## config.mk

```make
export PLATFORM = ihp-sg13g2
export DESIGN_NAME = adc_capture_ctrl_flat
export DESIGN_NICKNAME = d
export VERILOG_FILES = /design/src/rtl/adc_capture_ctrl_if.sv /design/src/rtl/adc_capture_ctrl.sv /design/src/flat_wrapper.sv
export SDC_FILE = /design/constraint.sdc
export NUM_CORES = 1
export LEC_CHECK = 0
export ABC_AREA = 1
export BUFFER_PORTS_ARGS = -buffer_cell sg13g2_buf_4
export CAP_MARGIN = 15
export CORE_MARGIN = 18
export CORE_UTILIZATION = 30
export CTS_CLUSTER_DIAMETER = 50
export CTS_CLUSTER_SIZE = 6
export DETAILED_ROUTE_END_ITERATION = 16
export PLACE_DENSITY = 0.57
export SYNTH_ARGS = -nofsm -noshare
export SYNTH_HDL_FRONTEND = slang
export SYNTH_SLANG_ARGS = --single-unit
```

## constraint.sdc

```tcl
create_clock -name clk -period 4.7 [get_ports clk]
set_input_delay 0.47 -clock clk [delete_from_list [all_inputs] [get_ports clk]]
set_output_delay 0.47 -clock clk [all_outputs]
set_load 0.01 [all_outputs]
```

## src/rtl/adc_capture_ctrl_if.sv

```systemverilog
// adc_capture_ctrl_if
//   Sample-stream and FIFO-write bundle between the ADC front end, the capture
//   controller and the ADC FIFO.
//   adc_valid  : 1-cycle strobe, adc_code holds a new sample
//   adc_code   : ADC sample
//   fifo_full  : FIFO full flag
//   fifo_wr_en : FIFO write enable, one cycle per written sample
//   fifo_din   : FIFO write data
//   master = capture controller, slave = ADC/FIFO side.
interface adc_capture_ctrl_if #(
  parameter int PRECISION = 10
);
  logic                 adc_valid;
  logic [PRECISION-1:0] adc_code;
  logic                 fifo_full;
  logic                 fifo_wr_en;
  logic [PRECISION-1:0] fifo_din;

  modport master (
    input  adc_valid, adc_code, fifo_full,
    output fifo_wr_en, fifo_din
  );

  modport slave (
    output adc_valid, adc_code, fifo_full,
    input  fifo_wr_en, fifo_din
  );
endinterface

```

## src/rtl/adc_capture_ctrl.sv

```systemverilog
// adc_capture_ctrl
//   Sequences ADC sample capture into the ADC FIFO. The host arms a window of
//   N samples; the block waits for a trigger, then gates FIFO writes.
//   clk, rst         : sole clock; synchronous active-high reset
//   i_start/i_abort  : 1-cycle arm / cancel pulses (abort wins over start)
//   i_sample_count   : window length, latched at start
//   i_trig_mode      : 00 immediate, 01 rising level, 10 falling level, 11 ext
//   i_trig_level     : level threshold, latched at start
//   i_ext_trig       : external trigger level, clk-synchronous
//   i_decim          : (ADC_DECIM_EN only) keep every decim-th sample
//   bus              : sample stream in, FIFO write out (registered, 1 clk)
//   o_busy/o_done    : ARMED|CAPTURE / window completed
//   o_overflow       : sticky, a sample was dropped on fifo_full
//   o_captured       : samples written this window
//   o_state_dbg      : state encoding
//   Optional feature macro: ADC_DECIM_EN
module adc_capture_ctrl #(
  parameter int PRECISION = 10,
  parameter int CNT_WIDTH = 16
) (
  input  logic                 clk,
  input  logic                 rst,
  input  logic                 i_start,
  input  logic                 i_abort,
  input  logic [CNT_WIDTH-1:0] i_sample_count,
  input  logic [1:0]           i_trig_mode,
  input  logic [PRECISION-1:0] i_trig_level,
  input  logic                 i_ext_trig,
`ifdef ADC_DECIM_EN
  input  logic [7:0]           i_decim,
`endif
  adc_capture_ctrl_if.master   bus,
  output logic                 o_busy,
  output logic                 o_done,
  output logic                 o_overflow,
  output logic [CNT_WIDTH-1:0] o_captured,
  output logic [2:0]           o_state_dbg
);
  localparam logic [2:0] S_IDLE    = 3'd0;
  localparam logic [2:0] S_ARMED   = 3'd1;
  localparam logic [2:0] S_CAPTURE = 3'd2;
  localparam logic [2:0] S_DONE    = 3'd3;

  logic [2:0]           r_state;
  logic [CNT_WIDTH-1:0] r_count, r_cnt, r_captured;
  logic [1:0]           r_mode;
  logic [PRECISION-1:0] r_level, r_prev, r_din;
  logic                 r_prev_vld, r_overflow, r_wr_en;

  logic                 w_trig, w_keep, w_take, w_write;
  logic [CNT_WIDTH-1:0] w_cnt_nxt;

`ifdef ADC_DECIM_EN
  logic [7:0] r_decim, r_ph;
  logic       w_decim_on;
  logic [7:0] w_ph_inc;
  assign w_decim_on = (r_decim > 8'd1);
  assign w_ph_inc   = r_ph + 8'd1;
  assign w_keep     = !w_decim_on || (r_ph == 8'd0);
`else
  assign w_keep = 1'b1;
`endif

  // Level modes need a previous sample; the first sample after arming only
  // primes r_prev.
  always_comb begin
    w_trig = 1'b0;
    case (r_mode)
      2'b00: w_trig = 1'b1;
      2'b01: w_trig = r_prev_vld && (r_prev < r_level) && (bus.adc_code >= r_level);
      2'b10: w_trig = r_prev_vld && (r_prev > r_level) && (bus.adc_code <= r_level);
      default: w_trig = i_ext_trig;
    endcase
  end

  // A taken sample occupies a window slot whether or not the FIFO accepts it.
  assign w_take    = !i_abort && bus.adc_valid &&
                     (((r_state == S_ARMED) && w_trig) || ((r_state == S_CAPTURE) && w_keep));
  assign w_write   = w_take && !bus.fifo_full;
  assign w_cnt_nxt = r_cnt + 1'b1;

  always_ff @(posedge clk) begin
    if (rst) begin
      r_state    <= S_IDLE;
      r_count    <= '0;
      r_cnt      <= '0;
      r_captured <= '0;
      r_mode     <= 2'b00;
      r_level    <= '0;
      r_prev     <= '0;
      r_prev_vld <= 1'b0;
      r_overflow <= 1'b0;
      r_wr_en    <= 1'b0;
      r_din      <= '0;
`ifdef ADC_DECIM_EN
      r_decim    <= 8'd0;
      r_ph       <= 8'd0;
`endif
    end else begin
      r_wr_en <= w_write;
      if (w_write) r_din <= bus.adc_code;

      case (r_state)
        S_IDLE, S_DONE: begin
          if (i_start && !i_abort) begin
            r_count    <= i_sample_count;
            r_mode     <= i_trig_mode;
            r_level    <= i_trig_level;
            r_cnt      <= '0;
            r_captured <= '0;
            r_overflow <= 1'b0;
            r_prev_vld <= 1'b0;
`ifdef ADC_DECIM_EN
            r_decim    <= i_decim;
`endif
            r_state    <= (i_sample_count == '0) ? S_DONE : S_ARMED;
          end
        end
        S_ARMED, S_CAPTURE: begin
          if (i_abort) begin
            r_state <= S_IDLE;
          end else if (bus.adc_valid) begin
            if (r_state == S_ARMED) begin
              r_prev     <= bus.adc_code;
              r_prev_vld <= 1'b1;
            end
`ifdef ADC_DECIM_EN
            // Phase restarts at the trigger so the trigger sample is kept.
            if (r_state == S_ARMED)
              r_ph <= w_decim_on ? 8'd1 : 8'd0;
            else if (w_decim_on)
              r_ph <= (w_ph_inc == r_decim) ? 8'd0 : w_ph_inc;
`endif
            if (w_take) begin
              r_cnt <= w_cnt_nxt;
              if (bus.fifo_full) r_overflow <= 1'b1;
              else               r_captured <= r_captured + 1'b1;
              r_state <= (w_cnt_nxt == r_count) ? S_DONE : S_CAPTURE;
            end
          end
        end
        default: r_state <= S_IDLE;
      endcase
    end
  end

  assign bus.fifo_wr_en = r_wr_en;
  assign bus.fifo_din   = r_din;
  assign o_busy         = (r_state == S_ARMED) || (r_state == S_CAPTURE);
  assign o_done         = (r_state == S_DONE);
  assign o_overflow     = r_overflow;
  assign o_captured     = r_captured;
  assign o_state_dbg    = r_state;
endmodule

```

## src/flat_wrapper.sv

```systemverilog
// flat-port wrapper written by rule: the top's interface ports become plain ports
module adc_capture_ctrl_flat 
#(
  parameter int PRECISION = 10,
  parameter int CNT_WIDTH = 16
)
  (clk, rst, i_start, i_abort, i_sample_count, i_trig_mode, i_trig_level, i_ext_trig, o_busy, o_done, o_overflow, o_captured, o_state_dbg, bus_adc_valid, bus_adc_code, bus_fifo_full, bus_fifo_wr_en, bus_fifo_din);
  adc_capture_ctrl_if #(.PRECISION(PRECISION)) bus_i ();
  input  logic clk;
  input  logic rst;
  input  logic i_start;
  input  logic i_abort;
  input  logic [CNT_WIDTH-1:0] i_sample_count;
  input  logic [1:0] i_trig_mode;
  input  logic [PRECISION-1:0] i_trig_level;
  input  logic i_ext_trig;
  output logic o_busy;
  output logic o_done;
  output logic o_overflow;
  output logic [CNT_WIDTH-1:0] o_captured;
  output logic [2:0] o_state_dbg;
  input wire logic [$bits(bus_i.adc_valid)-1:0] bus_adc_valid;
  input wire logic [$bits(bus_i.adc_code)-1:0] bus_adc_code;
  input wire logic [$bits(bus_i.fifo_full)-1:0] bus_fifo_full;
  output wire logic [$bits(bus_i.fifo_wr_en)-1:0] bus_fifo_wr_en;
  output wire logic [$bits(bus_i.fifo_din)-1:0] bus_fifo_din;
  assign bus_i.adc_valid = bus_adc_valid;
  assign bus_i.adc_code = bus_adc_code;
  assign bus_i.fifo_full = bus_fifo_full;
  assign bus_fifo_wr_en = bus_i.fifo_wr_en;
  assign bus_fifo_din = bus_i.fifo_din;
  adc_capture_ctrl #(.PRECISION(PRECISION), .CNT_WIDTH(CNT_WIDTH)) u_core (.clk(clk), .rst(rst), .i_start(i_start), .i_abort(i_abort), .i_sample_count(i_sample_count), .i_trig_mode(i_trig_mode), .i_trig_level(i_trig_level), .i_ext_trig(i_ext_trig), .bus(bus_i), .o_busy(o_busy), .o_done(o_done), .o_overflow(o_overflow), .o_captured(o_captured), .o_state_dbg(o_state_dbg));
endmodule
```

* Word-level counts from Yosys, hierarchy flattened
Index checks and enable logic that the tools add are counted.
Cells by class: reduce and logical (&&, ||, !) cells 26, eq/ne operators 15, mux-type cells 28, $lt $le $gt $ge 4, bitwise logic cells 1, add/subtract/negate cells 2
Operators by type and width (number):
- 16-bit 2-to-1 mux | 8
- 16-bit case mux with 2 select lines | 2
- 16-bit by 1-bit adder with 16-bit output (second input constant) | 2
- 16-bit == test | 1
- 16-bit logical NOT | 1
- 3-bit 2-to-1 mux | 4
- 6-bit AND reduction | 2
- 10-bit greater-or-equal comparator | 1
- 10-bit > comparator | 1
- 10-bit <= comparator | 1
- 10-bit < comparator | 1
- 5-bit AND reduction | 2
- 1-bit logical AND | 9
- 1-bit 2-to-1 mux | 9
- 2-bit inequality test (second input constant) | 4
- 3-bit by 2-bit == test with 1-bit output (second input constant) | 2
- 2-bit by 1-bit inequality test with 1-bit output (second input constant) | 3
- 3-bit case mux with 2 select lines | 1
- 1-bit case mux with 2 select lines | 2
- 4-bit AND reduction | 1
- 2-bit OR reduction | 2
- 3-bit by 1-bit == test with 1-bit output (second input constant) | 1
- 3-bit logical NOT | 1
- 3-bit by 2-bit inequality test with 1-bit output (second input constant) | 1
- 12 further kinds | 14
Storage, ports and cells: word-level logic and storage cells 87, bits of input ports 45, bits in registers 86

* Logic depth before layout (Yosys ltp)
Gate-level depths: netlist of the first run.
word-level depth 11, gate-level depth with buffers 21, gate-level depth less buffers 20

* Worst setup path before layout of the first run
Ideal clock, no wire load.
kind input port to flip-flop, start in bus_adc_code[4], end reg u_core.r_captured[9] (netlist: u_core.o_captured[9]), library setup time 121 ps, cell stages on the path 18, setup slack 2952 ps, arrival 1627 ps, cell sequence inv_1 > o21ai_1 > nor2_1 > nor2b_2 > nand3_1 > nor2b_1 > nor2_1 > nand2_1 > nand2_1 > nand2_1 > nand2_1 > nand3_1 > buf_2 > nand2_2 > nand2_2 > inv_8 > nor2_1 > nor2_1
On the way: word-level cells in the longest chain between the ends 8, elaborated cells on any way between the ends 10, classes of those cells 2 x order compare; 1 x eq/ne; 1 x mux; 6 x reduce/logical
Ends and longest elaborated chain:
- start: declaration | line flat_wrapper.sv:23 | input wire logic [$bits(bus_i.adc_code)-1:0] bus_adc_code;
- 10-bit <= comparator or 10-bit greater-or-equal comparator (tied branches) | line adc_capture_ctrl.sv:71, adc_capture_ctrl.sv:70
- 1-bit logical AND (on tied branches) | line adc_capture_ctrl.sv:71, adc_capture_ctrl.sv:70
- 1-bit case mux with 3 select lines * | line adc_capture_ctrl.sv:68 | case (r_mode)
- 1-bit logical AND * | line adc_capture_ctrl.sv:78 | (((r_state == S_ARMED) && w_trig) || ((r_state == S_CAPTURE) && w_keep));
- 1-bit logical OR * | line adc_capture_ctrl.sv:78
- 1-bit logical AND * | line adc_capture_ctrl.sv:77 | assign w_take = !i_abort && bus.adc_valid &&
- 2-bit by 1-bit inequality test with 1-bit output (no line) *
- 6-bit AND reduction (no line) *
- end signal: assignment | line adc_capture_ctrl.sv:137 | else r_captured <= r_captured + 1'b1;
- end: declaration | line adc_capture_ctrl.sv:45 | logic [CNT_WIDTH-1:0] r_count, r_cnt, r_captured;
Mark *: on every way between the ends. The rest lies on a longest branch, timed or not. A chain may end at the register's enable or synchronous reset.

* Final worst setup path of the first run
start in bus_adc_code[9], end reg u_core.r_captured[6] (netlist: u_core.o_captured[6])
Same word-level chain as after synthesis.

==> impl_metrics.ini, run 1 <==
[clocking]
cts_max_level = 4
cts_hold_buf = 0
cts.clk_slew.worst_paths_ns = 0.03
clk-insertion-delay-late_ns = 0.30
cts_tree = built
ctsResizeCount = 0
clock-root-buffer = buf_8
numCtsBuffers = 17
postCtsSetupBuffers = 0
clk_path_buf_depth = 2
cts_sinks = 85

[die]
die_width_um = 209.7
initial_core_util = 0.3070
dieArea_um2 = 43970
io_pins = 78
dieHeight_um = 209.7
core_um2 = 29470
row_count = 45
nWellTaps = 0

[power]
power_density_nw_per_um2 = 208.5
total_power_uw = 2410
pwr-share-seq = 0.486
p_switching_uw = 577.1
p_int_uw = 1831
irDropWorstVdd_mv = 2.835
clkPwrFrac = 0.317
combPwrFrac = 0.197
p_sw_frac = 0.2395
p_leak_uw = 1.174

[final_layout]
fillers = 1911
n_antenna_cell = 0
utilization = 0.3921
final_net_count = 902
syn_to_final_growth_pct = 27.69
drive_above_1_share = 0.1386

[drt]
wl_per_cell_um = 20.74
first_pass_iters = 4
drcViolationCount = 0
vias_per_cell = 5.122
wl_mm = 17.97
vias = 4436
drtIter0Drc = 190
ant_nets = 0

[placed_design]
placement.io_buffers = 76
gp_congestion = 0.5038
dp.final_hpwl_mm = 14.54

[synthesis]
syn_area_um2 = 9050
synthTopCellsByArea = dfrbpq_1 (46%), nand2_1 (11%), a21oi_1 (8.3%)
ys_seq_elements = 85
synth_common_cells = nand2_1 (133), dfrbpq_1 (85), a21oi_1 (83)
yosysSeqAreaShare = 0.4601
netlist.area_leader.share = 0.4601
synth_ff_type = dfrbpq_1
synth_cell_type_count = 28
synth_area_per_cell_um2 = 13.49
postSynthCellCount = 671
yosysWarningCount = 1
synth_most_common_cell = nand2_1
yosysTopAreaCell = dfrbpq_1

[sta]
final.setup.tns_ns = 0
clock_skew_ns = 0.002959
period_needed_ns = 2.047
clock.fmax_ghz = 0.4885
hold_viol = 0
finalSetupViolations = 0
tightest_slew_ns = 0.4073
relSlewSlack = 0.8376
rsz0062_at_grt = no
slew_viol_final = 0
drv_fanout = 1
fin_crit_sh = 0.4356

[global_routing]
grt_usage = 0.05664
grt_antenna_before_repair = 0
grt_max_degree = 17
globalRouteOverflowTotal = 0
grt_pass1_wl_mm = 28.79
grt_pass1_vias = 4672

[critical_path]
arrival_ns = 2.23
endpoint_kind = register
cp.required_ns = 4.88
start_kind = input pin
critical_path_peak_fanout = 8
critical_path_class = input pin to register

[run_status]
violations = max-fanout violations
status = complete, but fails checks

[flow_run]
cap_violations = 0

[hold_path]
hold_path.class = register to register
-- cells by family (layout without fill, tap and decap cells) --
| logic type | count (synthesis) | after routing | share of synthesized area |
|---|---|---|---|
| flip-flops | 85 | 85 | 0.4601 |
| XOR/XNOR | 13 | 13 | 0.02085 |
| other | 2 | 86 | 0.001604 |
| AND/OR/NAND/NOR | 305 | 305 | 0.2801 |
| AO/OA/AOI/OAI | 150 | 150 | 0.1515 |
| buffers and inverters | 116 | 227 | 0.08581 |
-- per-layer routing --
metal | routed length (um) | vias up | GRT usage
Metal1 | - | 2540 | -
Metal2 | 9551 | 1868 | 0.1356
Metal3 | 8255 | 28 | 0.09527
Metal4 | 159 | 0 | 0
Metal5 | 0 | - | 0
-- worst max-delay path, cell delays in order --
cell and delay [ns]:
buf_4 0.07, nand2b_1 0.08, nand3_1 0.15, nor2_2 0.11
nand3_1 0.09, nor2b_1 0.09, nor2_1 0.05, nand2_1 0.05
nand2_1 0.03, nand2_1 0.04, nand2_1 0.05, nand3_1 0.31
nand2_2 0.10, nand2_2 0.18, inv_8 0.05, buf_1 0.16
nor2_1 0.06, nor2_1 0.06
-- worst paths after layout --
kind	from	to	slack (ns)	depth (start not counted)
setup / recovery	bus_adc_code[9]	u_core.o_captured[6]$_SDFFE_PP0P_	2.65	18
hold / removal	u_core.bus.fifo_din[8]$_SDFFE_PP0P_	u_core.bus.fifo_din[8]$_SDFFE_PP0P_	0.29	2
setup reg to reg	u_core.r_level[2]$_SDFFE_PP0P_	u_core.o_captured[6]$_SDFFE_PP0P_	2.66	18
hold reg to reg	u_core.bus.fifo_din[8]$_SDFFE_PP0P_	u_core.bus.fifo_din[8]$_SDFFE_PP0P_	0.29	2
-- power by group through the flow --
stage / registers (uW) / clock network, uW / logic [uW]
global placement: 1180 / 0 / 477
finish: 1170 / 765 / 474
floorplan: 1170 / 0 / 316
global route: 1180 / 802 / 538
CTS: 1170 / 774 / 481
detailed placement: 1180 / 0 / 479
-- per-stage QoR --
step | worst slack (ns) | hold WS, ns | instances | cell area (um2)
after floorplan | 2.952 | 0.2755 | 755 | 9660
after global placement | 2.340 | 0.2814 | 838 | 10750
after detailed placement | 2.293 | 0.2837 | 838 | 10750
after CTS | 2.604 | 0.2925 | 866 | 11560
after global routing | 2.391 | 0.3008 | 866 | 11560
final | 2.653 | 0.2865 | 866 | 11560
-- flip-flops by register name, indices dropped and copies added, names as in the netlist --
register,flops
u_core.bus.fifo_din,10
u_core.bus.fifo_wr_en,1
u_core.o_captured,16
u_core.o_overflow,1
u_core.o_state_dbg,2
u_core.r_cnt,16
u_core.r_count,16
u_core.r_level,10
u_core.r_mode,2
u_core.r_prev,10
u_core.r_prev_vld,1
-- layout make-up --
cell class | instances | area (um2) | area share
Inverter | 86 | 491.7 | 0.04255
Clock buffer | 17 | 749.3 | 0.06485
Timing Repair Buffer | 113 | 1372 | 0.1187
Tie cell | 86 | 624.2 | 0.05401
Clock inverter | 11 | 59.88 | 0.005181
Sequential cell | 85 | 4164 | 0.3603
Multi-Input combinational cell | 468 | 4095 | 0.3544
-- cells in the final DEF (no fill, tap or decap), types with 8 or more instances in the layout --
cell,instances
inv_1,90
xnor2_1,12
a21oi_1,83
nand3_1,47
nor3_1,8
o21ai_1,61
nand2_1,133
nor2b_1,10
buf_16,16
nor2_1,51
buf_1,37
nor3_2,8
dfrbpq_1,85
tiehi,85
nand2b_1,22
buf_4,76
Power figures use the tool's default switching activity.
==> run 2, diff against run 1 <==
Clock period 4.7 ns to 1.95 ns, I/O delays scaled along.
==> impl_metrics.ini, run 2 (synthesis gave the netlist of run 1 again) <==
[critical_path]
critical_path_peak_fanout = 5
cp.required_ns = 2.12
startpoint = u_core.o_captured[0]$_SDFFE_PP0P_
endpoint_kind = register
slowest_stage = dfrbpq_1
rrSetupSlack_ns = 0.21
cpMostUsedCell = nand2_2
r2r-start = u_core.o_captured[0]$_SDFFE_PP0P_
rr_worst_depth = 14
start_kind = register
arrival_ns = 1.91
path_cells = nand3_1 > nor2_2 > nand2_2 > nor2_2 > nand2_2 > nor3_2 > nand2_2 > nor2b_2 > nand2_2 > nor3_2 > nand3_1 > a21oi_1 > nand3_1 > a21oi_1
path_depth = 14
crit_path_end = u_core.o_captured[15]$_SDFFE_PP0P_
slowest_delay_ns = 0.23
critical_path_class = register to register
reg2reg_to = u_core.o_captured[15]$_SDFFE_PP0P_
cpLargestDelayFamily = simple AND/OR/NAND/NOR gates
path_buf_inv = 0

[drt]
ant_nets = 0
drtIter0Drc = 182
vias_per_cell = 5.071
first_pass_iters = 4
top_layer_used = Metal4
vias = 4437
drcViolationCount = 0
metal3_length_mm = 8.234
wl_mm = 17.84
wl_per_cell_um = 20.39
route.layer.metal2.wl_mm = 9.310
dr_wl_metal4_um = 295

[sta]
final.setup.tns_ns = 0
rsz0062_at_grt = yes
fin_crit_sh = 0.8940
relSlewSlack = 0.8848
period_needed_ns = 1.743
tightest_slew_ns = 0.2888
hold_viol = 0
clock_skew_ns = 0.005530
slew_viol_final = 0
clock.fmax_ghz = 0.5736
drv_fanout = 1
finalSetupViolations = 0

[final_layout]
n_antenna_cell = 0
final_cell_mix = nand2_1 (131), inv_1 (89), tiehi (85)
multi_input_area_um2 = 4102
drive_above_1_share = 0.1497
final_common_cell = nand2_1
final_area_um2 = 11660
regArea_um2 = 4168
fillers = 1926
syn_to_final_growth_pct = 28.87
final_net_count = 911

[die]
initial_core_util = 0.3070
dieArea_um2 = 43970
core_um2 = 29470
io_pins = 78
row_count = 45
die_width_um = 209.7
dieHeight_um = 209.7
nWellTaps = 0

[power]
p_leak_uw = 1.165
total_power_uw = 5819
power_density_nw_per_um2 = 498.9
irDropWorstVdd_mv = 10.27

[clocking]
cts.clk_slew.worst_paths_ns = 0.03
clock-root-buffer = buf_8
cts_sinks = 85
clk-insertion-delay-late_ns = 0.30
cts_max_level = 4
cts_tree = built
clk_path_buf_depth = 2
numCtsBuffers = 17

[placed_design]
placed_cell_area_um2 = 10810
gp_congestion = 0.5027
dp.final_hpwl_mm = 14.64
placement.io_buffers = 76

[global_routing]
grt_max_degree = 17
globalRouteOverflowTotal = 0
grt_pass1_wl_mm = 28.32
grt_usage = 0.05596
grt_pass1_vias = 4622
grt_antenna_before_repair = 0

[flow_run]
cap_violations = 0

[hold_path]
hold_path.class = input pin to register

[run_status]
violations = max-fanout violations
status = complete, but fails checks
-- run 2: final cells by class --
type                            count  area share
Clock buffer                       17     0.06425
Sequential cell                    85      0.3573
Multi-Input combinational cell    468      0.3517
Timing Repair Buffer              122      0.1254
Inverter                           86     0.04263
Tie cell                           86     0.05352
Clock inverter                     11    0.005134
-- run 2: worst register-to-register path, delay by kind of cell (launching register included) --
kind | cells | stage delay (ns)
AO/OA/AOI/OAI | 2 | 0.18
AND/OR/NAND/NOR | 12 | 1.21
flip-flops | 1 | 0.23
-- run 2: how the worst min path moves through the flow --
stage                                              startpoint                                  end  slack [ns]  cells after the start
after floorplan               u_core.r_count[11]$_SDFFE_PP0P_      u_core.r_count[11]$_SDFFE_PP0P_        0.28                      2
after global placement    u_core.bus.fifo_din[7]$_SDFFE_PP0P_  u_core.bus.fifo_din[7]$_SDFFE_PP0P_        0.28                      2
after detailed placement  u_core.bus.fifo_din[8]$_SDFFE_PP0P_  u_core.bus.fifo_din[8]$_SDFFE_PP0P_        0.28                      2
after CTS                                                 rst        u_core.r_cnt[15]$_SDFFE_PP0P_        0.04                      2
after global routing                                      rst        u_core.r_cnt[15]$_SDFFE_PP0P_        0.04                      2
final                                                     rst        u_core.r_cnt[15]$_SDFFE_PP0P_        0.06                      2
-- run 2: per-layer routing --
metal | vias up | global-route usage
Metal5 | - | 0
Metal4 | 0 | 0
Metal3 | 36 | 0.09497
Metal2 | 1846 | 0.1329
Metal1 | 2555 | -
-- run 2: what timing repair did --
item / CTS / global route
resized for setup: 0 / 8
setup buffers: 0 / 3
endpoints found under the setup margin: 0 / 27
hold endpoints to repair: 0 / 0
hold buffers: 0 / 0
-- run 2: stage by stage --
stage | hold slack [ns] | setup slack (ns) | cells | utilization
after global placement | 0.2819 | 0.1661 | 844 | 0.3668
after global routing | 0.04053 | -0.01697 | 875 | 0.3957
final | 0.05629 | 0.2068 | 875 | 0.3957
after CTS | 0.04274 | 0.1634 | 872 | 0.3943
after detailed placement | 0.2820 | 0.1504 | 844 | 0.3668
after floorplan | 0.2755 | 0.4321 | 755 | -
-- run 2: report_power, final --
group          switching, uW  internal [uW]
sequential               124           2700
combinational            686            495
clock                    566           1240
==> run 3, diff against run 2 <==
--- a/config.mk
+++ b/config.mk
@@ -16,2 +16,4 @@
 export PLACE_DENSITY = 0.57
+export RECOVER_POWER = 100
+export SLEW_MARGIN = 10
 export SYNTH_ARGS = -nofsm -noshare
--- a/constraint.sdc
+++ b/constraint.sdc
@@ -3,2 +3,2 @@
 set_output_delay 0.195 -clock clk [all_outputs]
-set_load 0.01 [all_outputs]
+set_load 0.02 [all_outputs]
==> impl_metrics.ini, run 3 (synthesis gave the netlist of run 1 again) <==
[run_status]
status = complete, but fails checks
violations = max-fanout violations

[final_layout]
final_net_count = 911
syn_to_final_growth_pct = 26.78
final_cells = 875
final_common_cell = nand2_1
fillers = 1941
drive_above_1_share = 0.1200
final_cell_mix = nand2_1 (131), inv_1 (89), tiehi (85)
n_antenna_cell = 0
multi_input_area_um2 = 4102
regArea_um2 = 4168

[critical_path]
reg2reg_to = u_core.o_captured[15]$_SDFFE_PP0P_
cpLargestDelayFamily = simple AND/OR/NAND/NOR gates
critical_path_peak_fanout = 5
start_kind = register
cpMostUsedCell = nand2_2
r2r-start = u_core.o_captured[0]$_SDFFE_PP0P_
critical_path_class = register to register
rr_worst_depth = 14
path_buf_inv = 0
cp.required_ns = 2.12
path_cells = nand3_1 > nor2_2 > nand2_2 > nor2_2 > nand2_2 > nor3_2 > nand2_2 > nor2b_2 > nand2_2 > nor3_2 > nand3_1 > a21oi_1 > nand3_1 > a21oi_1
endpoint_kind = register
rrSetupSlack_ns = 0.20
slowest_delay_ns = 0.23
slowest_stage = dfrbpq_1
arrival_ns = 1.92

[sta]
finalSetupViolations = 0
slew_viol_final = 0
final.setup.tns_ns = 0
period_needed_ns = 1.748
fin_ws_ns = 0.2017
fin_crit_sh = 0.8965
rsz0062_at_grt = yes
drv_fanout = 1
hold_viol = 0
clock.fmax_ghz = 0.5720
tightest_slew_ns = 0.2877
clock_skew_ns = 0.005530
relSlewSlack = 0.8852

[die]
initial_core_util = 0.3070
die_width_um = 209.7
nWellTaps = 0
row_count = 45
dieHeight_um = 209.7
core_um2 = 29470
dieArea_um2 = 43970
io_pins = 78

[clocking]
clk-insertion-delay-late_ns = 0.30
cts_max_level = 4
clk_path_buf_depth = 2
cts.clk_slew.worst_paths_ns = 0.03
clock-root-buffer = buf_8
cts_hold_buf = 0
cts_tree = built
numCtsBuffers = 17
cts_sinks = 85

[drt]
ant_nets = 0
drcViolationCount = 0
dr_wl_metal4_um = 175
wl_per_cell_um = 20.47
vias_per_cell = 5.069
wl_mm = 17.91
top_layer_used = Metal5
route.layer.metal2.wl_mm = 9.441
metal3_length_mm = 8.289
vias = 4435
drtIter0Drc = 205
first_pass_iters = 4

[global_routing]
grt_antenna_before_repair = 0
grt_pass1_wl_mm = 28.32
grt_pass1_vias = 4622
grt_max_degree = 17
globalRouteOverflowTotal = 0
grt_usage = 0.05596

[placed_design]
dp_cells = 844
gp_congestion = 0.5027
dp.final_hpwl_mm = 14.64
placement.io_buffers = 76
place_ws_ns = 0.1504

[flow_run]
cap_violations = 0

[power]
power_density_nw_per_um2 = 505.9
p_leak_uw = 1.171
irDropWorstVdd_mv = 10.22

[hold_path]
min_to = u_core.r_cnt[15]$_SDFFE_PP0P_
hold_depth = 2
holdCritStartpoint = rst
hold_path.class = input pin to register
[run 3: metal layers]
layer   up-vias  GRT usage
Metal3       30    0.09497
Metal2     1850     0.1329
Metal4        2          0
Metal1     2553          -
Metal5        -          0
[run 3: worst reg2reg max path: stages (launching register included)]
cell	delay, ns
dfrbpq_1	0.23
nand3_1	0.17
nor2_2	0.09
nand2_2	0.08
nor2_2	0.07
nand2_2	0.08
nor3_2	0.13
nand2_2	0.08
nor2b_2	0.09
nand2_2	0.08
nor3_2	0.14
nand3_1	0.10
a21oi_1	0.09
nand3_1	0.09
a21oi_1	0.09
[run 3: timing repair]
item                                    in CTS  in global routing
resized for setup                            0                  8
endpoints found under the setup margin       0                 27
setup buffers                                0                  3
[run 3: how the worst max path moves through the flow]
stage                                      start                                   to  depth (start not counted)
2_1_floorplan  u_core.o_captured[1]$_SDFFE_PP0P_   u_core.o_captured[15]$_SDFFE_PP0P_                         14
3_3_place_gp                     bus_adc_code[5]  u_core.bus.fifo_din[5]$_SDFFE_PP0P_                         19
3_5_place_dp                     bus_adc_code[5]  u_core.bus.fifo_din[5]$_SDFFE_PP0P_                         19
4_1_cts             u_core.r_cnt[1]$_SDFFE_PP0P_   u_core.o_state_dbg[0]$_SDFFE_PP0P_                         13
5_1_grt           u_core.r_level[2]$_SDFFE_PP0P_    u_core.o_captured[2]$_SDFFE_PP0P_                         20
6_report       u_core.o_captured[0]$_SDFFE_PP0P_   u_core.o_captured[15]$_SDFFE_PP0P_                         14
[run 3: stage by stage]
step	area [um2]	util	hold slack [ns]	power (uW)
after floorplan	9660	-	0.2755	3636
final	11470	0.3893	0.05640	5805
after detailed placement	10810	0.3668	0.2820	4069
after global routing	11470	0.3893	0.04053	6112
after CTS	11620	0.3943	0.04274	5907
after global placement	10810	0.3668	0.2819	4065
[run 3: cell type report]
class,instances,share of cell area
clock inverters,11,0.005218
repair buffers,122,0.1110
inverters,86,0.04333
multi-input cells,468,0.3575
tie cells,86,0.05440
flip-flops and latches,85,0.3632
clock buffers,17,0.06531
[run 3: where the power goes]
group	internal, uW	switching (uW)
logic	444	730
registers	2700	119
clock network	1240	564
total	4390	1410
